This design was run with modified .lib files in place of the original ASAP7 PDK's. Gate delays, capacitances and power were changed (see the excerpt below), so these are not the results of the original ASAP7. The PDK's .lef, .gds and wire RC files are unchanged.

===== config.mk =====
export PLATFORM = asap7
export DESIGN_NAME = current_switch_seq
export DESIGN_NICKNAME = d
export VERILOG_FILES = /design/src/rtl/csw_seq_pkg.sv /design/src/rtl/csw_dwell_cnt.sv /design/src/rtl/current_switch_seq.sv
export SDC_FILE = /design/constraint.sdc
export NUM_CORES = 1
export LEC_CHECK = 0
export ABC_CLOCK_PERIOD_IN_PS = 626
export CORE_UTILIZATION = 57
export CORNER = TC
export DETAILED_ROUTE_END_ITERATION = 8
export DONT_BUFFER_PORTS = 1
export PLACE_DENSITY = 0.86
export SYNTH_ARGS = -nofsm -noshare
export SYNTH_HDL_FRONTEND = slang
export SYNTH_HIERARCHICAL = 1
export SYNTH_MINIMUM_KEEP_SIZE = 0
export SYNTH_SLANG_ARGS = --single-unit
export TC_NLDM_LIB_FILES = /design/modified/asap7sc7p5t_AO_RVT_TT_nldm_211120.lib /design/modified/asap7sc7p5t_INVBUF_RVT_TT_nldm_220122.lib /design/modified/asap7sc7p5t_OA_RVT_TT_nldm_211120.lib /design/modified/asap7sc7p5t_SIMPLE_RVT_TT_nldm_211120.lib /design/modified/asap7sc7p5t_SEQ_RVT_TT_nldm_220123.lib
export TNS_END_PERCENT = 20

===== constraint.sdc =====
# times in ps, capacitances in fF
create_clock -name clk -period 626 [get_ports clk]
set_clock_uncertainty 10 [all_clocks]
set_input_delay 31.3 -clock clk [delete_from_list [all_inputs] [get_ports clk]]
set_output_delay 31.3 -clock clk [all_outputs]
set_load 1 [all_outputs]

===== src/rtl/csw_seq_pkg.sv =====
// Shared types and helpers for the current switch sequencer.
//
// Contents:
//   csw_state_t  - controller state (IDLE, SLEW, SETTLE)
//   CSW_MAX_N    - widest switch array the thermometer helper supports
//   therm()      - level -> LSB-aligned thermometer code (CSW_MAX_N bits)
//   clamp_level()- saturate a requested level at the array size
//
// Optional feature macro used by the top: CSW_SEQ_SWEEP_EN.
package csw_seq_pkg;

  typedef enum logic [1:0] {
    IDLE   = 2'd0,
    SLEW   = 2'd1,
    SETTLE = 2'd2
  } csw_state_t;

  // Callers cast the result down to their own array width, so this only has
  // to be at least as wide as the largest array instantiated.
  localparam int CSW_MAX_N = 256;

  function automatic logic [CSW_MAX_N-1:0] therm(input int lvl);
    logic [CSW_MAX_N-1:0] t;
    t = '0;
    for (int i = 0; i < CSW_MAX_N; i++) begin
      t[i] = (i < lvl);
    end
    return t;
  endfunction

  function automatic int clamp_level(input int req, input int n_max);
    return (req > n_max) ? n_max : req;
  endfunction

endpackage


===== src/rtl/csw_dwell_cnt.sv =====
// Terminal-count timer used for both the per-step dwell and the settle wait.
//
// Ports:
//   clk    in  1  clock
//   rst_n  in  1  synchronous active-low reset
//   start  in  1  hold/clear the count at zero while high
//   limit  in  W  terminal count value
//   tc     out 1  high while the count equals limit
//
// When not held by start, the count advances every cycle and wraps to zero on
// the cycle after tc, so a limit of L produces a tc every L+1 cycles.
module csw_dwell_cnt #(
  parameter int W = 4
) (
  input  logic         clk,
  input  logic         rst_n,
  input  logic         start,
  input  logic [W-1:0] limit,
  output logic         tc
);

  logic [W-1:0] count;

  assign tc = (count == limit);

  always_ff @(posedge clk) begin
    if (!rst_n || start) begin
      count <= '0;
    end else if (tc) begin
      count <= '0;
    end else begin
      count <= count + W'(1);
    end
  end

endmodule


===== src/rtl/current_switch_seq.sv =====
// Current switch array sequencer: accepts a target switch count over a
// valid/ready handshake, slews the thermometer word one switch per
// STEP_CYCLES, waits SETTLE_CYCLES at the target and then pulses done.
//
// Ports:
//   clk          in  1        clock
//   rst_n        in  1        synchronous active-low reset
//   req_valid    in  1        target request valid
//   req_ready    out 1        controller is idle and can take a request
//   req_target   in  LVL_W    requested number of enabled switches
//   abort        in  1        stop the current move, hold present level
//   sweep_start  in  1        (CSW_SEQ_SWEEP_EN only) full descending sweep
//   ctrl         out N_ARRAY  thermometer code, ones LSB-aligned
//   level        out LVL_W    number of ones in ctrl
//   busy         out 1        not idle
//   done         out 1        one-cycle pulse when a move completes
//   req_clamped  out 1        one-cycle pulse: accepted target exceeded N_ARRAY
//
// Optional feature macro: CSW_SEQ_SWEEP_EN adds sweep_start. N_ARRAY must not
// exceed csw_seq_pkg::CSW_MAX_N.
module current_switch_seq
  import csw_seq_pkg::*;
#(
  parameter int N_ARRAY       = 47,
  parameter int STEP_CYCLES   = 10,
  parameter int SETTLE_CYCLES = 4,
  parameter int RESET_LEVEL   = 47,
  parameter int LVL_W         = $clog2(N_ARRAY + 1)
) (
  input  logic               clk,
  input  logic               rst_n,
  input  logic               req_valid,
  output logic               req_ready,
  input  logic [LVL_W-1:0]   req_target,
  input  logic               abort,
`ifdef CSW_SEQ_SWEEP_EN
  input  logic               sweep_start,
`endif
  output logic [N_ARRAY-1:0] ctrl,
  output logic [LVL_W-1:0]   level,
  output logic               busy,
  output logic               done,
  output logic               req_clamped
);

  localparam int CNT_MAX   = (STEP_CYCLES - 1 > SETTLE_CYCLES) ? STEP_CYCLES - 1 : SETTLE_CYCLES;
  localparam int CNT_W_RAW = $clog2(CNT_MAX + 1);
  localparam int CNT_W     = (CNT_W_RAW < 1) ? 1 : CNT_W_RAW;

  localparam logic [CNT_W-1:0] STEP_LIM   = CNT_W'(STEP_CYCLES - 1);
  localparam logic [CNT_W-1:0] SETTLE_LIM = CNT_W'(SETTLE_CYCLES);
  localparam logic [LVL_W-1:0] N_LVL      = LVL_W'(N_ARRAY);
  localparam logic [LVL_W:0]   N_EXT      = (LVL_W + 1)'(N_ARRAY);
  localparam logic [LVL_W-1:0] RST_LVL    = LVL_W'(RESET_LEVEL);

  csw_state_t       state;
  logic [LVL_W-1:0] tgt;
  logic [LVL_W-1:0] req_tgt;
  logic [LVL_W-1:0] level_step;
  logic             req_over;
  logic             step_start;
  logic             settle_start;
  logic             step_tc;
  logic             settle_tc;

  // Widen by one bit so a target above N_ARRAY can never alias in the compare.
  assign req_over   = ({1'b0, req_target} > N_EXT);
  assign req_tgt    = LVL_W'(clamp_level(int'(req_target), N_ARRAY));
  assign level_step = (tgt > level) ? level + LVL_W'(1) : level - LVL_W'(1);

  assign req_ready = (state == IDLE);
  assign busy      = (state != IDLE);

  // Each timer is held at zero outside its own state, and abort clears it on
  // the same edge that drops the controller back to IDLE.
  assign step_start   = (state != SLEW) || abort;
  assign settle_start = (state != SETTLE) || abort;

  csw_dwell_cnt #(.W(CNT_W)) u_step_cnt (
    .clk   (clk),
    .rst_n (rst_n),
    .start (step_start),
    .limit (STEP_LIM),
    .tc    (step_tc)
  );

  csw_dwell_cnt #(.W(CNT_W)) u_settle_cnt (
    .clk   (clk),
    .rst_n (rst_n),
    .start (settle_start),
    .limit (SETTLE_LIM),
    .tc    (settle_tc)
  );

  // Controller FSM. ctrl is always written together with level so the
  // thermometer code never lags the level it encodes.
  always_ff @(posedge clk) begin
    if (!rst_n) begin
      state       <= IDLE;
      level       <= RST_LVL;
      ctrl        <= N_ARRAY'(therm(RESET_LEVEL));
      tgt         <= '0;
      done        <= 1'b0;
      req_clamped <= 1'b0;
    end else begin
      done        <= 1'b0;
      req_clamped <= 1'b0;
      unique case (state)
        IDLE: begin
          if (req_valid) begin
            tgt         <= req_tgt;
            req_clamped <= req_over;
            state       <= (req_tgt != level) ? SLEW : SETTLE;
          end
`ifdef CSW_SEQ_SWEEP_EN
          else if (sweep_start) begin
            // Jump to all-on, then walk down to zero like a normal move.
            level <= N_LVL;
            ctrl  <= N_ARRAY'(therm(N_ARRAY));
            tgt   <= '0;
            state <= (N_ARRAY != 0) ? SLEW : SETTLE;
          end
`endif
        end
        SLEW: begin
          if (abort) begin
            state <= IDLE;
          end else if (step_tc) begin
            level <= level_step;
            ctrl  <= N_ARRAY'(therm(int'(level_step)));
            if (level_step == tgt) begin
              state <= SETTLE;
            end
          end
        end
        SETTLE: begin
          if (abort) begin
            state <= IDLE;
          end else if (settle_tc) begin
            done  <= 1'b1;
            state <= IDLE;
          end
        end
        default: state <= IDLE;
      endcase
    end
  end

endmodule


===== asap7_excerpts/config.mk =====
# Some lines of asap7/config.mk
# The design's config.mk overrides what is set with ?=.
export DONT_USE_CELLS          = *x1p*_ASAP7* *xp*_ASAP7*
export DONT_USE_CELLS          += SDF* ICG*
export MIN_ROUTING_LAYER       ?= M2
export MIN_CLK_ROUTING_LAYER   ?= M4
export MAX_ROUTING_LAYER       ?= M7

===== asap7_excerpts/tech.lef =====
# Some lines of asap7/lef/asap7_tech_1x_201209.lef
LAYER M2
  TYPE ROUTING ;
  DIRECTION HORIZONTAL ;
  WIDTH 0.018 ;
  PITCH 0.045 0.036 ;
END M2
LAYER M3
  TYPE ROUTING ;
  DIRECTION VERTICAL ;
  PITCH 0.036 ;
  WIDTH 0.018 ;
END M3
LAYER M4
  TYPE ROUTING ;
  DIRECTION HORIZONTAL ;
  PITCH 0.048 ;
  WIDTH 0.024 ;
END M4
LAYER M5
  TYPE ROUTING ;
  DIRECTION VERTICAL ;
  PITCH 0.048 ;
  WIDTH 0.024 ;
END M5
LAYER M6
  TYPE ROUTING ;
  DIRECTION HORIZONTAL ;
  PITCH 0.064 ;
  WIDTH 0.032 ;
END M6
LAYER M7
  TYPE ROUTING ;
  DIRECTION VERTICAL ;
  PITCH 0.064 ;
  WIDTH 0.032 ;
  TYPE ROUTING ;
  DIRECTION VERTICAL ;
END M7
# Some lines of asap7/lef/asap7sc7p5t_28_R_1x_220121a.lef
SITE asap7sc7p5t
  CLASS CORE ;
  SIZE 0.054 BY 0.270 ;
END asap7sc7p5t

===== asap7_excerpts/setRC.tcl =====
# Some lines of asap7/setRC.tcl
# kohm/um and fF/um, for estimates until the routed wires are extracted.
set_layer_rc -layer M2 -resistance 4.62311E-02 -capacitance 1.84542E-01
set_layer_rc -layer M3 -resistance 3.63251E-02 -capacitance 1.53955E-01
set_layer_rc -layer M4 -resistance 2.03083E-02 -capacitance 1.89434E-01
set_layer_rc -layer M5 -resistance 1.93005E-02 -capacitance 1.71593E-01
set_layer_rc -layer M6 -resistance 1.18619E-02 -capacitance 1.76146E-01
set_layer_rc -layer M7 -resistance 1.25311E-02 -capacitance 1.47030E-01
set_wire_rc -signal -resistance 3.23151E-02 -capacitance 1.73323E-01
set_wire_rc -clock -resistance 5.13971E-02 -capacitance 1.44549E-01

===== asap7_excerpts/modified/cells.lib =====
/* Modified .lib (not the original ASAP7 values) */
/* Excerpt of the modified library that the flow read. It holds, for a selection of cell families,
   the type with the most instances after synthesis of the first run. Some cells of the worst setup
   path after layout of the first run are included. Delay tables are given for some arcs of that
   path, cut to the rows and columns near its slews and loads. Where several tables fit an arc's
   edges, the slowest sets its delay; tables that set no delay on this path are left out. Further
   tables are examples, with their first few index points only. All files have the units and
   conditions of the first. Everything else is left out. */
/* /design/modified/asap7sc7p5t_AO_RVT_TT_nldm_211120.lib (modified) */
library (asap7sc7p5t_AO_RVT_TT_nldm_211120) {
  delay_model : table_lookup;
  capacitive_load_unit (1,ff);
  leakage_power_unit : "1pW";
  time_unit : "1ps";
  voltage_unit : "1V";
  nom_voltage : 0.7;
  lu_table_template (delay_template_7x7_x1) {
    variable_1 : input_net_transition;
    variable_2 : total_output_net_capacitance;
  }
  power_lut_template (power_template_7x7_x1) {
    variable_1 : input_transition_time;
    variable_2 : total_output_net_capacitance;
  }
  cell (AO21x1_ASAP7_75t_R) {
    area : 0.08748;
    leakage_power () {
      value : 95.8531;
    }
    pin (Y) {
      direction : output;
      function : "(A1 * A2) + (B)";
      internal_power () {
        related_pin : "B";
        when : "(!A1 * !A2)";
        rise_power (power_template_7x7_x1) {
          index_1 ("5, 10");
          index_2 ("0.72, 1.44");
          values ( \
            "0.164747, 0.171355", \
            "0.157967, 0.164201" \
          );
        }
      }
    }
    pin (A1) {
      direction : input;
      capacitance : 0.622748;
      rise_capacitance : 0.622748;
      fall_capacitance : 0.613176;
    }
    pin (A2) {
      direction : input;
      capacitance : 0.638422;
      rise_capacitance : 0.638422;
      fall_capacitance : 0.637963;
    }
    pin (B) {
      direction : input;
      capacitance : 0.639225;
      rise_capacitance : 0.632251;
      fall_capacitance : 0.639225;
    }
  }
  cell (AOI21x1_ASAP7_75t_R) {
    area : 0.11664;
    pin (Y) {
      direction : output;
      function : "(!A1 * !B) + (!A2 * !B)";
      timing () {
        related_pin : "B";
        timing_sense : negative_unate;
        timing_type : combinational;
        when : "(A1 * !A2)";
        cell_fall (delay_template_7x7_x1) {
          index_1 ("10, 20");
          index_2 ("0.72, 1.44, 2.88");
          values ( \
            "9.49742, 11.6403, 15.8909", \
            "12.3426, 15.1848, 19.7401" \
          );
        }
      }
    }
    pin (A1) {
      direction : input;
      capacitance : 1.24602;
      rise_capacitance : 1.23069;
      fall_capacitance : 1.24602;
    }
    pin (A2) {
      direction : input;
      capacitance : 1.07888;
      rise_capacitance : 1.07888;
      fall_capacitance : 1.07796;
    }
    pin (B) {
      direction : input;
      capacitance : 1.27049;
      rise_capacitance : 1.27049;
      fall_capacitance : 1.26829;
    }
  }
}
/* /design/modified/asap7sc7p5t_INVBUF_RVT_TT_nldm_220122.lib (modified) */
library (asap7sc7p5t_INVBUF_RVT_TT_nldm_211120) {
  lu_table_template (delay_template_7x7_x1) {
    variable_1 : input_net_transition;
    variable_2 : total_output_net_capacitance;
  }
  power_lut_template (power_template_7x7_x1) {
    variable_1 : input_transition_time;
    variable_2 : total_output_net_capacitance;
  }
  cell (BUFx2_ASAP7_75t_R) {
    area : 0.0729;
    leakage_power () {
      value : 80.4913;
    }
    pin (Y) {
      direction : output;
      function : "A";
    }
    pin (A) {
      direction : input;
      capacitance : 0.45948;
      rise_capacitance : 0.45948;
      fall_capacitance : 0.459438;
    }
  }
  cell (BUFx6f_ASAP7_75t_R) {
    area : 0.1458;
    pin (Y) {
      direction : output;
      function : "A";
      timing () {
        related_pin : "A";
        timing_sense : positive_unate;
        timing_type : combinational;
        cell_rise (delay_template_7x7_x1) {
          index_1 ("40, 80");
          index_2 ("2.88, 5.76");
          values ( \
            "32.6176, 35.8917", \
            "41.5896, 45.0174" \
          );
        }
      }
    }
    pin (A) {
      direction : input;
      capacitance : 1.03447;
      rise_capacitance : 1.03345;
      fall_capacitance : 1.03447;
    }
  }
  cell (INVx1_ASAP7_75t_R) {
    area : 0.04374;
    leakage_power () {
      value : 48.6009;
    }
    pin (Y) {
      direction : output;
      function : "!A";
      internal_power () {
        related_pin : "A";
        rise_power (power_template_7x7_x1) {
          index_1 ("5, 10, 20");
          index_2 ("0.72, 1.44");
          values ( \
            "0.119144, 0.122262", \
            "0.113912, 0.116853", \
            "0.112078, 0.113937" \
          );
        }
      }
    }
    pin (A) {
      direction : input;
      capacitance : 0.638526;
      rise_capacitance : 0.638526;
      fall_capacitance : 0.638236;
    }
  }
  cell (INVx4_ASAP7_75t_R) {
    area : 0.08748;
    pin (Y) {
      direction : output;
      function : "!A";
      timing () {
        related_pin : "A";
        timing_sense : negative_unate;
        timing_type : combinational;
        cell_rise (delay_template_7x7_x1) {
          index_1 ("10, 20");
          index_2 ("2.88, 5.76");
          values ( \
            "6.69718, 9.04208", \
            "8.91328, 11.9597" \
          );
        }
      }
    }
    pin (A) {
      direction : input;
      capacitance : 2.40654;
      rise_capacitance : 2.40618;
      fall_capacitance : 2.40654;
    }
  }
}
/* /design/modified/asap7sc7p5t_OA_RVT_TT_nldm_211120.lib (modified) */
library (asap7sc7p5t_OA_RVT_TT_nldm_211120) {
  lu_table_template (delay_template_7x7_x1) {
    variable_1 : input_net_transition;
    variable_2 : total_output_net_capacitance;
  }
  cell (OA211x2_ASAP7_75t_R) {
    area : 0.11664;
    leakage_power () {
      value : 145.77;
    }
    pin (Y) {
      direction : output;
      function : "(A1 * B * C) + (A2 * B * C)";
      timing () {
        related_pin : "A1";
        timing_sense : positive_unate;
        timing_type : combinational;
        cell_fall (delay_template_7x7_x1) {
          index_1 ("10, 20");
          index_2 ("1.44, 2.88, 5.76");
          values ( \
            "46.7233, 52.3066, 61.3308", \
            "50.0497, 55.6626, 64.7193" \
          );
        }
      }
    }
    pin (A1) {
      direction : input;
      capacitance : 0.488092;
      rise_capacitance : 0.483123;
      fall_capacitance : 0.488092;
    }
    pin (A2) {
      direction : input;
      capacitance : 0.516908;
      rise_capacitance : 0.516651;
      fall_capacitance : 0.516908;
    }
    pin (B) {
      direction : input;
      capacitance : 0.393812;
      rise_capacitance : 0.393812;
      fall_capacitance : 0.387549;
    }
    pin (C) {
      direction : input;
      capacitance : 0.404454;
      rise_capacitance : 0.404454;
      fall_capacitance : 0.395856;
    }
  }
}
/* /design/modified/asap7sc7p5t_SIMPLE_RVT_TT_nldm_211120.lib (modified) */
library (asap7sc7p5t_SIMPLE_RVT_TT_nldm_211120) {
  lu_table_template (delay_template_7x7_x1) {
    variable_1 : input_net_transition;
    variable_2 : total_output_net_capacitance;
  }
  cell (AND3x1_ASAP7_75t_R) {
    area : 0.08748;
    leakage_power () {
      value : 85.646;
    }
    pin (Y) {
      direction : output;
      function : "(A * B * C)";
      timing () {
        related_pin : "A";
        timing_sense : positive_unate;
        timing_type : combinational;
        cell_rise (delay_template_7x7_x1) {
          index_1 ("5, 10, 20");
          index_2 ("0.72, 1.44");
          values ( \
            "27.598, 32.3639", \
            "29.2307, 34.0562", \
            "32.842, 37.5287" \
          );
        }
      }
    }
    pin (A) {
      direction : input;
      capacitance : 0.613345;
      rise_capacitance : 0.612666;
      fall_capacitance : 0.613345;
    }
    pin (B) {
      direction : input;
      capacitance : 0.575136;
      rise_capacitance : 0.575136;
      fall_capacitance : 0.562745;
    }
    pin (C) {
      direction : input;
      capacitance : 0.574382;
      rise_capacitance : 0.574382;
      fall_capacitance : 0.560848;
    }
  }
  cell (FAx1_ASAP7_75t_R) {
    area : 0.20412;
    leakage_power () {
      value : 224.92;
    }
    pin (CON) {
      direction : output;
      function : "(!A * !B) + (!A * !CI) + (!B * !CI)";
      timing () {
        related_pin : "A";
        timing_sense : negative_unate;
        timing_type : combinational;
        when : "(!B * CI)";
        cell_fall (delay_template_7x7_x1) {
          index_1 ("5, 10");
          index_2 ("1.44, 2.88");
          values ( \
            "26.5308, 38.2137", \
            "28.5572, 40.258" \
          );
        }
      }
    }
    pin (SN) {
      direction : output;
      function : "(A * B * !CI) + (A * !B * CI) + (!A * B * CI) + (!A * !B * !CI)";
    }
    pin (A) {
      direction : input;
      capacitance : 1.79042;
      rise_capacitance : 1.78682;
      fall_capacitance : 1.79042;
    }
    pin (B) {
      direction : input;
      capacitance : 1.95678;
      rise_capacitance : 1.95594;
      fall_capacitance : 1.95678;
    }
    pin (CI) {
      direction : input;
      capacitance : 1.46457;
      rise_capacitance : 1.46245;
      fall_capacitance : 1.46457;
    }
  }
  cell (NAND2x1_ASAP7_75t_R) {
    area : 0.08748;
    leakage_power () {
      value : 54.7413;
    }
    pin (Y) {
      direction : output;
      function : "(!A) + (!B)";
      timing () {
        related_pin : "A";
        timing_sense : negative_unate;
        timing_type : combinational;
        cell_rise (delay_template_7x7_x1) {
          index_1 ("5, 10, 20");
          index_2 ("0.72, 1.44");
          values ( \
            "11.8299, 15.2091", \
            "13.7854, 17.2756", \
            "17.9558, 21.3801" \
          );
        }
      }
    }
    pin (A) {
      direction : input;
      capacitance : 1.12881;
      rise_capacitance : 1.12881;
      fall_capacitance : 1.08753;
    }
    pin (B) {
      direction : input;
      capacitance : 1.12898;
      rise_capacitance : 1.12728;
      fall_capacitance : 1.12898;
    }
  }
  cell (NOR2x1_ASAP7_75t_R) {
    area : 0.08748;
    leakage_power () {
      value : 62.3677;
    }
    pin (Y) {
      direction : output;
      function : "(!A * !B)";
      timing () {
        related_pin : "A";
        timing_sense : negative_unate;
        timing_type : combinational;
        cell_rise (delay_template_7x7_x1) {
          index_1 ("5, 10");
          index_2 ("0.72, 1.44, 2.88");
          values ( \
            "8.16661, 10.6354, 15.4988", \
            "9.48967, 11.9779, 16.8667" \
          );
        }
      }
    }
    pin (A) {
      direction : input;
      capacitance : 1.05143;
      rise_capacitance : 1.01193;
      fall_capacitance : 1.05143;
    }
    pin (B) {
      direction : input;
      capacitance : 1.06804;
      rise_capacitance : 1.06804;
      fall_capacitance : 1.06545;
    }
  }
  cell (OR3x1_ASAP7_75t_R) {
    area : 0.08748;
    leakage_power () {
      value : 57.2962;
    }
    pin (Y) {
      direction : output;
      function : "(A) + (B) + (C)";
    }
    pin (A) {
      direction : input;
      capacitance : 0.721641;
      rise_capacitance : 0.721641;
      fall_capacitance : 0.719083;
    }
    pin (B) {
      direction : input;
      capacitance : 0.674736;
      rise_capacitance : 0.660926;
      fall_capacitance : 0.674736;
    }
    pin (C) {
      direction : input;
      capacitance : 0.675085;
      rise_capacitance : 0.659987;
      fall_capacitance : 0.675085;
    }
  }
  cell (OR3x2_ASAP7_75t_R) {
    area : 0.10206;
    pin (Y) {
      direction : output;
      function : "(A) + (B) + (C)";
      timing () {
        related_pin : "C";
        timing_sense : positive_unate;
        timing_type : combinational;
        cell_fall (delay_template_7x7_x1) {
          index_1 ("10, 20, 40, 80");
          index_2 ("2.88, 5.76");
          values ( \
            "36.6935, 42.6957", \
            "38.5373, 44.5699", \
            "42.0688, 48.0871", \
            "47.6987, 53.9111" \
          );
        }
      }
    }
    pin (A) {
      direction : input;
      capacitance : 0.721581;
      rise_capacitance : 0.721581;
      fall_capacitance : 0.720675;
    }
    pin (B) {
      direction : input;
      capacitance : 0.672357;
      rise_capacitance : 0.658484;
      fall_capacitance : 0.672357;
    }
    pin (C) {
      direction : input;
      capacitance : 0.708173;
      rise_capacitance : 0.694052;
      fall_capacitance : 0.708173;
    }
  }
  cell (TIEHIx1_ASAP7_75t_R) {
    area : 0.04374;
    leakage_power () {
      value : 0.815455;
    }
    pin (H) {
      direction : output;
      function : "1";
    }
  }
  cell (XNOR2x2_ASAP7_75t_R) {
    area : 0.16038;
    leakage_power () {
      value : 122.999;
    }
    pin (Y) {
      direction : output;
      function : "(A * B) + (!A * !B)";
    }
    pin (A) {
      direction : input;
      capacitance : 1.18664;
      rise_capacitance : 1.18144;
      fall_capacitance : 1.18664;
    }
    pin (B) {
      direction : input;
      capacitance : 1.14722;
      rise_capacitance : 1.14722;
      fall_capacitance : 1.01964;
    }
  }
  cell (XOR2x2_ASAP7_75t_R) {
    area : 0.16038;
    pin (Y) {
      direction : output;
      function : "(A * !B) + (!A * B)";
      timing () {
        related_pin : "B";
        timing_sense : positive_unate;
        timing_type : combinational;
        when : "!A";
        cell_fall (delay_template_7x7_x1) {
          index_1 ("10, 20, 40, 80");
          index_2 ("1.44, 2.88, 5.76");
          values ( \
            "21.5678, 24.3886, 29.0041", \
            "23.6346, 26.4578, 31.0653", \
            "27.4563, 30.2887, 34.9055", \
            "33.4372, 36.4249, 41.1941" \
          );
        }
      }
      timing () {
        related_pin : "B";
        timing_sense : negative_unate;
        timing_type : combinational;
        when : "A";
        cell_fall (delay_template_7x7_x1) {
          index_1 ("10, 20, 40, 80, 160");
          index_2 ("1.44, 2.88");
          values ( \
            "21.6442, 23.9796", \
            "23.3254, 25.6582", \
            "25.9218, 28.2546", \
            "29.4692, 31.8248", \
            "34.0087, 36.3675" \
          );
        }
      }
    }
    pin (A) {
      direction : input;
      capacitance : 1.12342;
      rise_capacitance : 1.02376;
      fall_capacitance : 1.12342;
    }
    pin (B) {
      direction : input;
      capacitance : 1.18588;
      rise_capacitance : 1.18588;
      fall_capacitance : 1.17649;
    }
  }
}
/* /design/modified/asap7sc7p5t_SEQ_RVT_TT_nldm_220123.lib (modified) */
library (asap7sc7p5t_SEQ_RVT_TT_nldm_220123) {
  lu_table_template (delay_template_7x7) {
    variable_1 : input_net_transition;
    variable_2 : total_output_net_capacitance;
  }
  power_lut_template (passive_power_template_7x1) {
    variable_1 : input_transition_time;
  }
  cell (DFFHQNx1_ASAP7_75t_R) {
    area : 0.2916;
    leakage_power () {
      value : 236.629;
    }
    pin (QN) {
      direction : output;
      function : "IQN";
      timing () {
        related_pin : "CLK";
        timing_sense : non_unate;
        timing_type : rising_edge;
        cell_fall (delay_template_7x7) {
          index_1 ("20, 40, 80");
          index_2 ("1.44, 2.88, 5.76");
          values ( \
            "76.226, 87.6174, 104.646", \
            "83.9384, 95.3275, 112.359", \
            "94.5374, 105.933, 122.975" \
          );
        }
      }
    }
    pin (CLK) {
      direction : input;
      capacitance : 0.408273;
      rise_capacitance : 0.408042;
      fall_capacitance : 0.408273;
      internal_power () {
        when : "(!D * !QN)";
        fall_power (passive_power_template_7x1) {
          index_1 ("5, 10");
          values ( \
            "0.745988, 0.741527" \
          );
        }
      }
    }
    pin (D) {
      direction : input;
      capacitance : 0.480587;
      rise_capacitance : 0.480587;
      fall_capacitance : 0.477907;
    }
    ff (IQN,IQNN) {
      clocked_on : "CLK";
      next_state : "!D";
    }
  }
}

# results with the modified .lib
* Use of the excerpt's cells after synthesis of the first run
** Instances and area
- INVx1 :: count 74, area 3.237 sq um
- DFFHQNx1 :: count 70, area 20.412 sq um
- AO21x1 :: count 50, area 4.374 sq um
- OR3x1 :: count 31, area 2.712 sq um
- BUFx2 :: count 30, area 2.187 sq um
- AND3x1 :: count 23, area 2.012 sq um
- XNOR2x2 :: count 16, area 2.566 sq um
- NAND2x1 :: count 16, area 1.400 sq um
- OA211x2 :: count 13, area 1.516 sq um
- XOR2x2 :: count 10, area 1.604 sq um
- BUFx6f :: count 5, area 0.729 sq um
- AOI21x1 :: count 5, area 0.583 sq um
- NOR2x1 :: count 2, area 0.175 sq um
- FAx1 :: count 1, area 0.204 sq um
- OR3x2 :: count 1, area 0.102 sq um
- INVx4 :: count 1, area 0.087 sq um
- TIEHIx1 :: count 1, area 0.044 sq um
- types not in the excerpt (25) :: count 125, area 15.717 sq um
- total :: count 474, area 59.661 sq um

* Worst setup path after layout of the first run, arc by arc
Loads are pin plus wire capacitance. Wire resistance can move a delay away from a plain table lookup.
** Start of the path
- Path kind :: flip-flop to flip-flop
- Clock arrival at the launching flip-flop :: 87.0 ps
** Arcs
- DFFHQNx1 :: pins CLK->QN, edges rise->fall, wire delay to the input 0.0 ps, input transition 49.2 ps, load 2.60 fF, arc delay 95.4 ps, output arrival 182.5 ps
- XOR2x2 :: pins B->Y, edges fall->fall, wire delay to the input 0.2 ps, input transition 46.0 ps, load 1.74 fF, arc delay 28.9 ps, output arrival 211.6 ps
- AOI211x1 :: pins C->Y, edges fall->rise, wire delay to the input 0.1 ps, input transition 10.5 ps, load 2.18 fF, arc delay 25.3 ps, output arrival 237.0 ps
- BUFx6f :: pins A->Y, edges rise->rise, wire delay to the input 0.2 ps, input transition 45.8 ps, load 1.90 fF, arc delay 32.8 ps, output arrival 270.0 ps
- AOI21x1 :: pins B->Y, edges rise->fall, wire delay to the input 0.1 ps, input transition 11.2 ps, load 1.52 fF, arc delay 12.3 ps, output arrival 282.4 ps
- OR3x2 :: pins C->Y, edges fall->fall, wire delay to the input 0.1 ps, input transition 23.4 ps, load 3.17 fF, arc delay 39.6 ps, output arrival 322.1 ps
- INVx4 :: pins A->Y, edges fall->rise, wire delay to the input 0.3 ps, input transition 19.1 ps, load 2.38 fF, arc delay 8.2 ps, output arrival 330.6 ps
- FAx1 :: pins A->CON, edges rise->fall, wire delay to the input 0.1 ps, input transition 8.6 ps, load 2.10 fF, arc delay 33.3 ps, output arrival 364.0 ps
- FAx1 :: pins CON->SN, edges fall->rise, wire delay to the input 0.0 ps, input transition 57.8 ps, load 0.77 fF, arc delay 35.3 ps, output arrival 399.4 ps
- BUFx3 :: pins A->Y, edges rise->rise, wire delay to the input 0.1 ps, input transition 52.8 ps, load 1.82 fF, arc delay 37.6 ps, output arrival 437.1 ps
- XOR2x2 :: pins B->Y, edges rise->fall, wire delay to the input 0.1 ps, input transition 14.9 ps, load 0.49 fF, arc delay 20.9 ps, output arrival 458.1 ps
- OA211x2 :: pins B->Y, edges fall->fall, wire delay to the input 0.0 ps, input transition 6.8 ps, load 0.48 fF, arc delay 46.9 ps, output arrival 505.0 ps
- OA211x2 :: pins B->Y, edges fall->fall, wire delay to the input 0.0 ps, input transition 17.3 ps, load 0.46 fF, arc delay 51.8 ps, output arrival 556.9 ps
- OA211x2 :: pins B->Y, edges fall->fall, wire delay to the input 0.0 ps, input transition 17.2 ps, load 1.16 fF, arc delay 54.6 ps, output arrival 611.5 ps
- OA211x2 :: pins B->Y, edges fall->fall, wire delay to the input 0.1 ps, input transition 20.3 ps, load 0.59 fF, arc delay 53.8 ps, output arrival 665.4 ps
- OA211x2 :: pins A1->Y, edges fall->fall, wire delay to the input 0.0 ps, input transition 17.8 ps, load 0.56 fF, arc delay 45.9 ps, output arrival 711.3 ps
** At the end point
- Data arrival time :: 711.4 ps
- Data required time :: 707.5 ps
- Setup slack :: -3.9 ps

# results with the modified .lib
==> summary.log, run 1 <==
qor: place.place_area 63.4 um2
qor: final_layout.fin_util 68.9%
qor: final_layout.nets 580
qor: setup_path.startpoint_type flop
qor: timing.finalCritPeriodShare 101%
qor: place.preCtsSetupSlack -3.15 ps
qor: setup_path.worst_ep_required_time 707 ps
qor: final_layout.layout-area-overhead-vs-synth 17.2%
qor: grt.first_global_vias 4315
qor: routing.detail-route-antenna-nets 0
qor: place.port_buffers 0
qor: timing.fin_setup_tns -3.92 ps
qor: yosys.synth.ff_latch_count 70
qor: grt.groute.usage.overall 11.0%
qor: final_layout.final_layout_size_suffix_gt1_share 40.4%
qor: min_path.min_path_type input pin to flop
qor: yosys.avgSynthCellArea 0.126 um2
qor: yosys.ys_warn_count 34
qor: timing.fmax 1590 MHz
qor: floorplan.chipHeight 12.2 um
qor: timing.worstMarginPinSlew 209 ps
qor: job.max-cap-violations 0
qor: routing.drt-vias-per-instance 7.46
qor: outcome.violations setup timing
qor: grt.maximum_number_of_pins_on_one_net_before_global_route_repair 34
qor: clocking.clock_sinks 70
qor: routing.first_pass_iters 4
qor: floorplan.floorplan.initialDensity 58.8%
qor: clocking.clk_pin_slew 49 ps
qor: clocking.worst_skew_pair.late_latency 88 ps
qor: grt.grt_first_pass_wirelength 2120 um
qor: clocking.ctsHtreeMaxLevel 3
qor: yosys.synth.most_common_cell INVx1_ASAP7_75t_R
qor: setup_path.cp_max_fo 3
qor: routing.wl_per_cell 2.11 um
qor: clocking.clock-root-buffer BUFx2_ASAP7_75t_R
qor: yosys.synth.lib_cells_used.distinct 42
qor: yosys.syn-instance-count 474
qor: clocking.ctsLongestPathBuffers 2
qor: yosys.yosys-top-cells-count INVx1_ASAP7_75t_R, DFFHQNx1_ASAP7_75t_R, AO21x1_ASAP7_75t_R
qor: pwr.vdd.ir_drop.worst 2750 uV
qor: yosys.post-synth-top-area-fraction 34.2%
qor: yosys.async_reset_ff_share 0%
qor: final_layout.layout.cell_area.non_filler 69.9 um2
qor: timing.post-route-worst-setup-slack -3.92 ps
qor: routing.vias 4831
qor: timing.setup_viol 1
qor: pwr.leakage 55.6 nW
qor: setup_path.critical_path_arrival 711 ps
qor: final_layout.antenna_cells 0
qor: yosys.post-synth-top-area-cell DFFHQNx1_ASAP7_75t_R
qor: clocking.tritoncts done
qor: routing.route.detailed.drc 0
qor: setup_path.critical_path.endpoint_type flop
qor: timing.grt_setup_unrepaired true
qor: setup_path.crit_type flop to flop
qor: yosys.netlist_top_cells_area DFFHQNx1_ASAP7_75t_R, AO21x1_ASAP7_75t_R, AO221x1_ASAP7_75t_R
qor: timing.finalHoldViolations 0
qor: floorplan.die_area 150 um2
qor: timing.final-max-slew-violation-count 0
qor: floorplan.num_rows 37
qor: yosys.ys_seq_area_share 34.2%
qor: place.place.gp.congestion 0.573
qor: routing.totalWireLength 1370 um
qor: clocking.number_of_cts_inserted_buffers 9
qor: routing.drt_iter0_drc 151
qor: pwr.pwr_density_cell 4850 nW/um2
qor: timing.slew_headroom 34.8%
qor: grt.globalRoute.totalOverflow 0
qor: timing.period_minus_slack 630 ps
qor: outcome.outcome finished, violations left
qor: floorplan.num_io_pins 67
qor: pwr.p_total 0.339 mW
qor: floorplan.chip_width 12.2 um
qor: yosys.synth-main-ff-cell DFFHQNx1_ASAP7_75t_R
qor: floorplan.coreArea 101 um2
qor: yosys.syn-cell-area 59.7 um2
qor: place.dp.final_hpwl 936 um
[cells in the final DEF, fill, tap and decap left out, types with 5 or more instances in the layout]
| cell | netlist | final |
|---|---|---|
| XNOR2x2_ASAP7_75t_R | 16 | 16 |
| NAND2x1_ASAP7_75t_R | 16 | 16 |
| BUFx3_ASAP7_75t_R | 0 | 45 |
| AND3x1_ASAP7_75t_R | 23 | 22 |
| OR3x1_ASAP7_75t_R | 31 | 31 |
| TIELOx1_ASAP7_75t_R | 1 | 5 |
| INVx1_ASAP7_75t_R | 74 | 73 |
| AND2x2_ASAP7_75t_R | 20 | 20 |
| OA21x2_ASAP7_75t_R | 11 | 11 |
| AO21x1_ASAP7_75t_R | 50 | 50 |
| AND4x2_ASAP7_75t_R | 7 | 7 |
| BUFx2_ASAP7_75t_R | 30 | 74 |
| DFFHQNx1_ASAP7_75t_R | 70 | 70 |
| XOR2x2_ASAP7_75t_R | 10 | 10 |
| OR2x2_ASAP7_75t_R | 9 | 9 |
| AOI21x1_ASAP7_75t_R | 5 | 5 |
| OA211x2_ASAP7_75t_R | 13 | 13 |
| AO221x1_ASAP7_75t_R | 26 | 26 |
| OR4x1_ASAP7_75t_R | 12 | 12 |
[path summary, 6_finish.rpt]
kind / from / endpoint / slack (ps) / cells after the start
setup / recovery: tgt[4]$_SDFFE_PN0P_ / state[1]$_SDFFE_PN0P_ / -4 / 14
setup reg to reg: tgt[4]$_SDFFE_PN0P_ / state[1]$_SDFFE_PN0P_ / -4 / 14
hold / removal: rst_n / tgt[5]$_SDFFE_PN0P_ / 5 / 3
hold reg to reg: ctrl[35]$_SDFFE_PN1P_ / ctrl[35]$_SDFFE_PN1P_ / 74 / 2
[routing by layer]
metal,routed length [um],up-vias,track usage (%),share of wire (%)
M1,-,1826,-,-
M5,36,0,2.49,2.6
M6,0,0,0,0
M7,0,-,0,0
M3,697,353,23.6,51
M4,165,52,3.61,12
M2,470,2600,23.3,34
[flip-flops by register name (all words and copies together), names as in the netlist]
signal              count
state                   2
u_settle_cnt/count      4
done                    1
level                   5
req_clamped             1
u_step_cnt/count        4
ctrl                   47
tgt                     6
[per-stage QoR]
step,hold WS [ps],std cells
4_1_cts,0.304,645
3_5_place_dp,19.0,565
2_1_floorplan,25.3,480
3_3_place_gp,17.3,565
5_1_grt,-3.12,648
6_report,4.51,648
[layout make-up]
type,instances,area [um2]
Sequential cell,70,20.4
Tie cell,8,0.350
Inverter,76,3.40
Fill cell,495,31.5
Clock inverter,5,0.408
Timing Repair Buffer,113,9.11
Tap cell,74,2.16
Multi-Input combinational cell,291,32.9
Clock buffer,11,1.21
[what timing repair did]
| item | in CTS | in global routing |
|---|---|---|
| setup endpoints to repair | 1 | 10 |
| setup buffers | 1 | 1 |
| gates resized for setup | 0 | 1 |
| hold buffers | 63 | 2 |
| endpoints found under the hold margin | 21 | 2 |
| pin swaps | 1 | 1 |
[critical path, cell delays in order (launching register included)]
cell                  delay, ps
DFFHQNx1_ASAP7_75t_R         95
XOR2x2_ASAP7_75t_R           29
AOI211x1_ASAP7_75t_R         25
BUFx6f_ASAP7_75t_R           33
AOI21x1_ASAP7_75t_R          12
OR3x2_ASAP7_75t_R            40
INVx4_ASAP7_75t_R             8
FAx1_ASAP7_75t_R             69
BUFx3_ASAP7_75t_R            38
XOR2x2_ASAP7_75t_R           21
OA211x2_ASAP7_75t_R          47
OA211x2_ASAP7_75t_R          52
OA211x2_ASAP7_75t_R          55
OA211x2_ASAP7_75t_R          54
OA211x2_ASAP7_75t_R          46
[report_power, final]
group | internal [mW] | switching, mW
clock network | 0.0417 | 0.0488
logic | 0.0358 | 0.0301
registers | 0.179 | 0.00380
[cells by family (layout without fill, tap and decap cells)]
family / Yosys count / after routing / share of synthesized area, %
xor+xnor: 28 / 28 / 7.58
compound gates: 128 / 128 / 25.6
buf+inv: 111 / 205 / 10.6
simple gates: 134 / 134 / 21.6
other cells: 2 / 8 / 0.147
flops: 70 / 70 / 34.2
fa+ha+maj: 1 / 1 / 0.342
No activity file was read; power rests on OpenSTA's default activity.
==> run 2, diff against run 1 <==
- CTS_BUF_LIST: not set -> BUFx16f_ASAP7_75t_R
# results with the modified .lib
==> run 2 against run 1 <==
Effect of this change: first-iteration DRC count is 17% lower; clock power is 110% higher; the flow still finishes with violations (setup timing); non-clock buffer count is 36 lower; cell count shrank 5.6%; die area is the same; sequential share of layout area grew 0.26 points; sequential power barely moved.
==> summary.log, run 2 (synthesis gave the netlist of run 1 again) <==
qor: floorplan.num_rows 37 [unchanged]
qor: final_layout.fin_cells 612 [-5.6%]
qor: routing.drt_iter0_drc 126 [-17%]
qor: final_layout.mostFrequentLayoutCells INVx1_ASAP7_75t_R, DFFHQNx1_ASAP7_75t_R, AO21x1_ASAP7_75t_R
qor: clocking.clk_pin_slew 14 ps [-35 ps]
qor: floorplan.chip_width 12.2 um [unchanged]
qor: routing.vias 4540 [-6.0%]
qor: timing.final-max-slew-violation-count 0 [unchanged]
qor: pwr.p_total 0.433 mW [+28%]
qor: setup_path.worst_path_largest_cell_delay 84 ps [-12 ps]
qor: place.place_area 63.4 um2 [unchanged]
qor: setup_path.critical_path.endpoint_type flop
qor: floorplan.floorplan.initialDensity 58.8% [unchanged]
qor: min_path.worst_hold_startpoint rst_n
qor: outcome.outcome finished, violations left
qor: floorplan.chipHeight 12.2 um [unchanged]
qor: place.dp.final_hpwl 936 um [unchanged]
qor: final_layout.most_frequent_standard_cell_in_the_layout_excluding_fill_and_tap_cells INVx1_ASAP7_75t_R
qor: place.preCtsSetupSlack -3.15 ps [unchanged]
qor: final_layout.largest_reg_flops 47 [unchanged]
qor: timing.worstMarginPinSlew 197 ps [-11.2 ps]
qor: grt.grt_first_pass_wirelength 2080 um [-2.2%]
qor: final_layout.reg_top3 ctrl: 47 flops, tgt: 6 flops, level: 5 flops
qor: final_layout.antenna_cells 0 [unchanged]
qor: pwr.power_report.internal_total 0.343 mW [+34%]
qor: place.place.gp.congestion 0.573 [unchanged]
qor: routing.detail-route-antenna-nets 0 [unchanged]
qor: setup_path.timing.critical_path.buf_inv 2 [-1]
qor: setup_path.startpoint_type flop
qor: routing.drt-vias-per-instance 7.42 [-0.50%]
qor: job.max-cap-violations 0 [unchanged]
qor: clocking.ctsHtreeMaxLevel 3 [unchanged]
qor: final_layout.nets 544 [-6.2%]
qor: final_layout.register_area 20.4 um2 [unchanged]
qor: floorplan.coreArea 101 um2 [unchanged]
qor: pwr.vdd.ir_drop.worst 3510 uV [+28%]
qor: clocking.clock_sinks 70 [unchanged]
qor: setup_path.critical_path_arrival 688 ps [-24 ps]
qor: pwr.clkPwrFrac 43.0% [+16 points]
qor: clocking.ctsLongestPathBuffers 2 [unchanged]
qor: routing.route.detailed.drc 0 [unchanged]
qor: final_layout.layout.cell_area.non_filler 69.3 um2 [-0.88%]
qor: timing.slew_headroom 38.3% [+3.5 points]
qor: final_layout.multi_input_comb_area 32.9 um2 [about the same]
qor: grt.maximum_number_of_pins_on_one_net_before_global_route_repair 34 [unchanged]
qor: outcome.violations setup timing
qor: pwr.seq_power_share 42.9% [-11 points]
qor: routing.wl_per_cell 2.16 um [+2.2%]
qor: floorplan.die_area 150 um2 [unchanged]
qor: final_layout.final_layout_size_suffix_gt1_share 36.1% [-4.4 points]
qor: pwr.leakage 55.3 nW [-0.62%]
qor: timing.setup_viol 1 [unchanged]
qor: pwr.pwr_density_cell 6250 nW/um2 [+29%]
qor: floorplan.num_io_pins 67 [unchanged]
qor: setup_path.timing.critical_path.slowest_stage_cell FAx1_ASAP7_75t_R
qor: final_layout.fin_util 68.3% [-0.60 points]
qor: timing.fin_setup_tns -20.4 ps [-16.5 ps]
qor: grt.globalRoute.totalOverflow 0 [unchanged]
qor: timing.post-route-worst-setup-slack -20.4 ps [-16.5 ps]
qor: final_layout.fillCellCount 495 [unchanged]
qor: timing.period_minus_slack 646 ps [+16.5 ps]
qor: clocking.tritoncts done
qor: setup_path.crit_type flop to flop
qor: final_layout.top_register ctrl
qor: timing.fmax 1550 MHz [-2.6%]
qor: place.placedCellCount 565 [unchanged]
qor: routing.totalWireLength 1320 um [-3.5%]
qor: setup_path.worstPathCellList XOR2x2, AOI211x1, AND4x2, OR3x2, INVx4, FAx1, BUFx3, XOR2x2, OA211x2, OA211x2, OA211x2, OA211x2, OA211x2
qor: pwr.power_switching 0.0899 mW [+8.8%]
qor: grt.groute.usage.overall 10.8% [-0.16 points]
qor: pwr.share_comb_of_total_power 14.1% [-5.3 points]
qor: routing.first_pass_iters 4 [unchanged]
qor: pwr.sw_frac_of_total 20.8% [-3.6 points]
qor: timing.grt_setup_unrepaired true
qor: clocking.clock-root-buffer BUFx16f_ASAP7_75t_R
qor: grt.first_global_vias 4151 [-3.8%]
qor: setup_path.timing.rr.start tgt[4]$_SDFFE_PN0P_
qor: setup_path.cp_max_fo 3 [unchanged]
qor: timing.hold_ws 5.29 ps [+0.778 ps]
qor: place.port_buffers 0 [unchanged]
qor: setup_path.critical_path.top_delay_family compound AO/OA/AOI/OAI gates
qor: setup_path.worst_ep_required_time 667 ps [-40 ps]
qor: setup_path.worstSetupStartpoint tgt[4]$_SDFFE_PN0P_
qor: clocking.number_of_cts_inserted_buffers 9 [unchanged]
qor: clocking.worst_skew_pair.late_latency 61 ps [-27 ps]
qor: final_layout.layout-area-overhead-vs-synth 16.2%
qor: min_path.min_path_type input pin to flop
qor: timing.finalCritPeriodShare 103% [+2.6 points]
qor: timing.finalHoldViolations 0 [unchanged]
qor: setup_path.crit_top_cell OA211x2_ASAP7_75t_R
-- run 2: changes by cell type in the layout (fill, tap and decap cells not counted), sizes merged --
cell	change
BUF	-37
INV	+1
-- run 2: what timing repair did --
action / in CTS / in global routing
endpoints found under the hold margin: 19 / 0
endpoints found under the setup margin: 2 / 2
setup buffers: 1 / 0
pin swaps: 1 / 1
gates resized for setup: 0 / 0
hold buffers: 30 / 0
-- run 2: cell type report --
| cell class | count | share of cell area (%) |
|---|---|---|
| Sequential cell | 70 | 29.4 |
| Timing Repair Buffer | 77 | 9.34 |
| Clock buffer | 10 | 4.63 |
| Tap cell | 74 | 3.11 |
| Tie cell | 8 | 0.505 |
| Multi-Input combinational cell | 291 | 47.4 |
| Clock inverter | 6 | 0.652 |
| Inverter | 76 | 4.90 |
-- run 2: routing by layer --
layer	vias up	wire length (um)	track usage [%]
M4	46	191	4.65
M1	1754	-	-
M6	0	0	0
M3	350	666	22.9
M5	0	36	2.49
M2	2390	428	22.3
M7	-	0	0
-- run 2: worst paths after layout --
| check | end | slack, ps | cells past startpoint |
|---|---|---|---|
| setup / recovery | state[1]$_SDFFE_PN0P_ | -20 | 13 |
| hold / removal | req_clamped$_SDFF_PN0_ | 5 | 3 |
| setup reg to reg | state[1]$_SDFFE_PN0P_ | -20 | 13 |
| hold reg to reg | ctrl[35]$_SDFFE_PN1P_ | 75 | 2 |
-- run 2: power by group through the flow --
stage	sequential (mW)	combinational [mW]	clock [mW]
final	0.186	0.0610	0.186
after global routing	0.186	0.0630	0.192
after CTS	0.186	0.0602	0.186
after detailed placement	0.191	0.0568	0
after global placement	0.190	0.0561	0
after floorplan	0.190	0.0486	0
-- run 2: tightest hold or removal path, stage by stage --
cell,delay (ps)
AND3x1_ASAP7_75t_R,16
BUFx2_ASAP7_75t_R,23
BUFx2_ASAP7_75t_R,23
==> run 3, diff against run 2 <==
==> constraint.sdc (replaced) <==
# times in ps, capacitances in fF
create_clock -name clk -period 626 [get_ports clk]
set_clock_uncertainty 10 [all_clocks]
set_input_delay 62.6 -clock clk [delete_from_list [all_inputs] [get_ports clk]]
set_output_delay 62.6 -clock clk [all_outputs]
set_load 1 [all_outputs]
# results with the modified .lib
==> run 3 against run 2 <==
Effect of this change: first-iteration DRC count grew 13%; clock-buffer cell count is the same; worst setup slack lost 2.1 ps; register-to-register slack lost 2 ps; the run still ends with setup timing unresolved; critical endpoint unchanged; largest power group unchanged.
==> summary.log, run 3 (synthesis gave the netlist of run 1 again) <==
qor: place.place.gp.congestion 0.573 [unchanged]
qor: setup_path.crit_type flop to flop
qor: setup_path.cp_max_fo 3 [unchanged]
qor: routing.totalWireLength 1300 um [-1.8%]
qor: setup_path.worst_ep_required_time 667 ps [about the same]
qor: grt.gr-max-usage-layer M2
qor: clocking.ctsLongestPathBuffers 2 [unchanged]
qor: grt.groute.usage.overall 10.5% [-0.31 points]
qor: setup_path.regToRegEndpoint state[1]$_SDFFE_PN0P_
qor: clocking.ctsHtreeMaxLevel 3 [unchanged]
qor: final_layout.fin_util 67.1% [-1.3 points]
qor: place.port_buffers 0 [unchanged]
qor: clocking.cts_repair_resize_count 0 [unchanged]
qor: final_layout.register_area 20.4 um2 [unchanged]
qor: job.max-cap-violations 0 [unchanged]
qor: floorplan.chipHeight 12.2 um [unchanged]
qor: timing.finalCritPeriodShare 104% [+0.34 points]
qor: floorplan.chip_width 12.2 um [unchanged]
qor: timing.slew_headroom 37.1% [-1.2 points]
qor: routing.vias 4528 [-0.26%]
qor: setup_path.timing.critical_path.buf_inv 2 [unchanged]
qor: setup_path.worst_path_largest_cell_delay 85 ps [about the same]
qor: routing.wl_per_cell 2.19 um [+1.2%]
qor: routing.wirelength_m2 442 um [+3.3%]
qor: clocking.worst_skew_pair.late_latency 61 ps [about the same]
qor: routing.drt-vias-per-instance 7.62 [+2.8%]
qor: final_layout.layout-area-overhead-vs-synth 14.0%
qor: clocking.clock-root-buffer BUFx16f_ASAP7_75t_R
qor: grt.first_global_vias 4039 [-2.7%]
qor: grt.grt_first_pass_wirelength 2020 um [-2.9%]
qor: place.dp.final_hpwl 936 um [unchanged]
qor: final_layout.multi_input_comb_area 32.9 um2 [unchanged]
qor: timing.fin_setup_tns -24.7 ps [-4.28 ps]
qor: final_layout.largest_reg_flops 47 [unchanged]
qor: routing.first_pass_iters 4 [unchanged]
qor: setup_path.critical_path.top_delay_family compound AO/OA/AOI/OAI gates
qor: grt.use_m4 4.62% [-0.027 points]
qor: clocking.clk_pin_slew 14 ps [about the same]
qor: min_path.min_delay_worst_endpoint level[0]$_SDFFE_PN1P_
qor: routing.route.detailed.drc 0 [unchanged]
qor: min_path.min_path_cells 2 [-1]
qor: clocking.clock_sinks 70 [unchanged]
qor: floorplan.coreArea 101 um2 [unchanged]
qor: grt.maximum_number_of_pins_on_one_net_before_global_route_repair 34 [unchanged]
qor: final_layout.fillCellCount 503 [+1.6%]
qor: outcome.violations setup timing
qor: floorplan.num_io_pins 67 [unchanged]
qor: pwr.vdd.ir_drop.worst 3380 uV [-3.8%]
qor: final_layout.antenna_cells 0 [unchanged]
qor: timing.grt_setup_unrepaired true
qor: setup_path.worstPathCellList XOR2x2, AOI211x1, AND4x2, OR3x2, INVx4, FAx1, BUFx3, XOR2x2, OA211x2, OA211x2, OA211x2, OA211x2, OA211x2
qor: floorplan.num_rows 37 [unchanged]
qor: grt.global_routing_m3_resource_utilization 21.9% [-1.0 points]
qor: setup_path.startpoint_type flop
qor: final_layout.mostFrequentLayoutCells INVx1_ASAP7_75t_R, DFFHQNx1_ASAP7_75t_R, AO21x1_ASAP7_75t_R
qor: setup_path.critical_path_arrival 690 ps [+2 ps]
qor: setup_path.ff2ff_path_depth 13 [unchanged]
qor: final_layout.reg_top3 ctrl: 47 flops, tgt: 6 flops, level: 5 flops
qor: timing.hold_ws 9.50 ps [+4.22 ps]
qor: grt.global_route.usage.m2 21.9% [-0.38 points]
qor: timing.period_minus_slack 649 ps [+2.12 ps]
qor: timing.setup_viol 2 [+1]
qor: floorplan.die_area 150 um2 [unchanged]
qor: setup_path.critical_path.endpoint_type flop
qor: timing.final-max-slew-violation-count 0 [unchanged]
qor: routing.detail-route-antenna-nets 0 [unchanged]
qor: timing.fmax 1540 MHz [-0.33%]
qor: routing.wl_m4 167 um [-13%]
qor: final_layout.nets 526 [-3.3%]
qor: final_layout.top_register ctrl
qor: min_path.worst_hold_startpoint rst_n
qor: setup_path.timing.critical_path.slowest_stage_cell FAx1_ASAP7_75t_R
qor: timing.worstMarginPinSlew 201 ps [+3.94 ps]
qor: setup_path.timing.rr.start tgt[4]$_SDFFE_PN0P_
qor: final_layout.most_frequent_standard_cell_in_the_layout_excluding_fill_and_tap_cells INVx1_ASAP7_75t_R
qor: timing.finalHoldViolations 0 [unchanged]
qor: min_path.min_path_type input pin to flop
qor: clocking.tritoncts done
qor: pwr.pwr_density_cell 6330 nW/um2 [+1.3%]
qor: clocking.number_of_cts_inserted_buffers 9 [unchanged]
qor: pwr.leakage 54.0 nW [-2.4%]
qor: setup_path.crit_top_cell OA211x2_ASAP7_75t_R
qor: setup_path.r2r_slack -23 ps [-2 ps]
qor: grt.globalRoute.totalOverflow 0 [unchanged]
qor: outcome.outcome finished, violations left
qor: routing.m3_length 653 um [-2.0%]
qor: routing.drt_iter0_drc 142 [+13%]
qor: final_layout.final_layout_size_suffix_gt1_share 33.8% [-2.2 points]
qor: timing.post-route-worst-setup-slack -22.5 ps [-2.12 ps]
qor: floorplan.floorplan.initialDensity 58.8% [unchanged]
-- run 3: cell types whose count changed in the layout (fill, tap and decap cells not counted) --
| cell | delta |
|---|---|
| BUFx2_ASAP7_75t_R | -18 |
-- run 3: per-stage QoR --
stage,worst slack (ps),power (mW),instance area [um2],std cells
final,-22.5,0.430,68.0,594
after floorplan,-68.3,0.239,60.0,480
after CTS,-18.8,0.430,67.9,592
after detailed placement,-3.15,0.247,63.4,565
after global placement,5.44,0.247,63.4,565
after global routing,-34.6,0.437,68.0,594
-- run 3: worst register-to-register path: stages (launching register included) --
cell and delay [ps]:
DFFHQNx1_ASAP7_75t_R 82, XOR2x2_ASAP7_75t_R 29, AOI211x1_ASAP7_75t_R 26, AND4x2_ASAP7_75t_R 56
OR3x2_ASAP7_75t_R 23, INVx4_ASAP7_75t_R 7, FAx1_ASAP7_75t_R 85, BUFx3_ASAP7_75t_R 45
XOR2x2_ASAP7_75t_R 21, OA211x2_ASAP7_75t_R 47, OA211x2_ASAP7_75t_R 53, OA211x2_ASAP7_75t_R 55
OA211x2_ASAP7_75t_R 54, OA211x2_ASAP7_75t_R 46
-- run 3: final cells by class --
| class | count | area share (%) |
|---|---|---|
| inverter | 76 | 5.00 |
| clock buffer | 10 | 4.72 |
| clock inverter | 6 | 0.665 |
| multi-input combinational | 291 | 48.3 |
| tap | 74 | 3.17 |
| timing repair buffer | 59 | 7.59 |
| sequential | 70 | 30.0 |
| tie | 8 | 0.515 |
-- run 3: timing repair --
| action | in CTS | in global routing |
|---|---|---|
| pin swaps | 1 | 1 |
| setup endpoints to repair | 2 | 2 |
| hold endpoints to repair | 10 | 2 |
| hold buffers | 10 | 2 |
| setup buffers | 1 | 0 |
-- run 3: how the worst max path moves through the flow --
stage                                     start                     to  slack [ps]  cells after the start
after global placement    ctrl[31]$_SDFFE_PN1P_  state[1]$_SDFFE_PN0P_           5                     13
final                       tgt[4]$_SDFFE_PN0P_  state[1]$_SDFFE_PN0P_         -23                     13
after global routing        tgt[4]$_SDFFE_PN0P_  state[1]$_SDFFE_PN0P_         -35                     14
after CTS                   tgt[4]$_SDFFE_PN0P_  state[1]$_SDFFE_PN0P_         -19                     14
after floorplan           level[4]$_SDFFE_PN0P_  state[1]$_SDFFE_PN0P_         -68                     14
after detailed placement  ctrl[31]$_SDFFE_PN1P_  state[1]$_SDFFE_PN0P_          -3                     13
-- run 3: power breakdown --
group / switching, mW / internal, mW
combinational: 0.0281 / 0.0301
sequential: 0.00366 / 0.182
clock: 0.0576 / 0.129
total: 0.0893 / 0.341
-- run 3: per-layer routing --
layer	vias to the layer above	part of all wire, %
M1	1718	-
M2	2441	34
M3	325	50
M4	44	13
M5	0	2.6
M6	0	0
M7	-	0
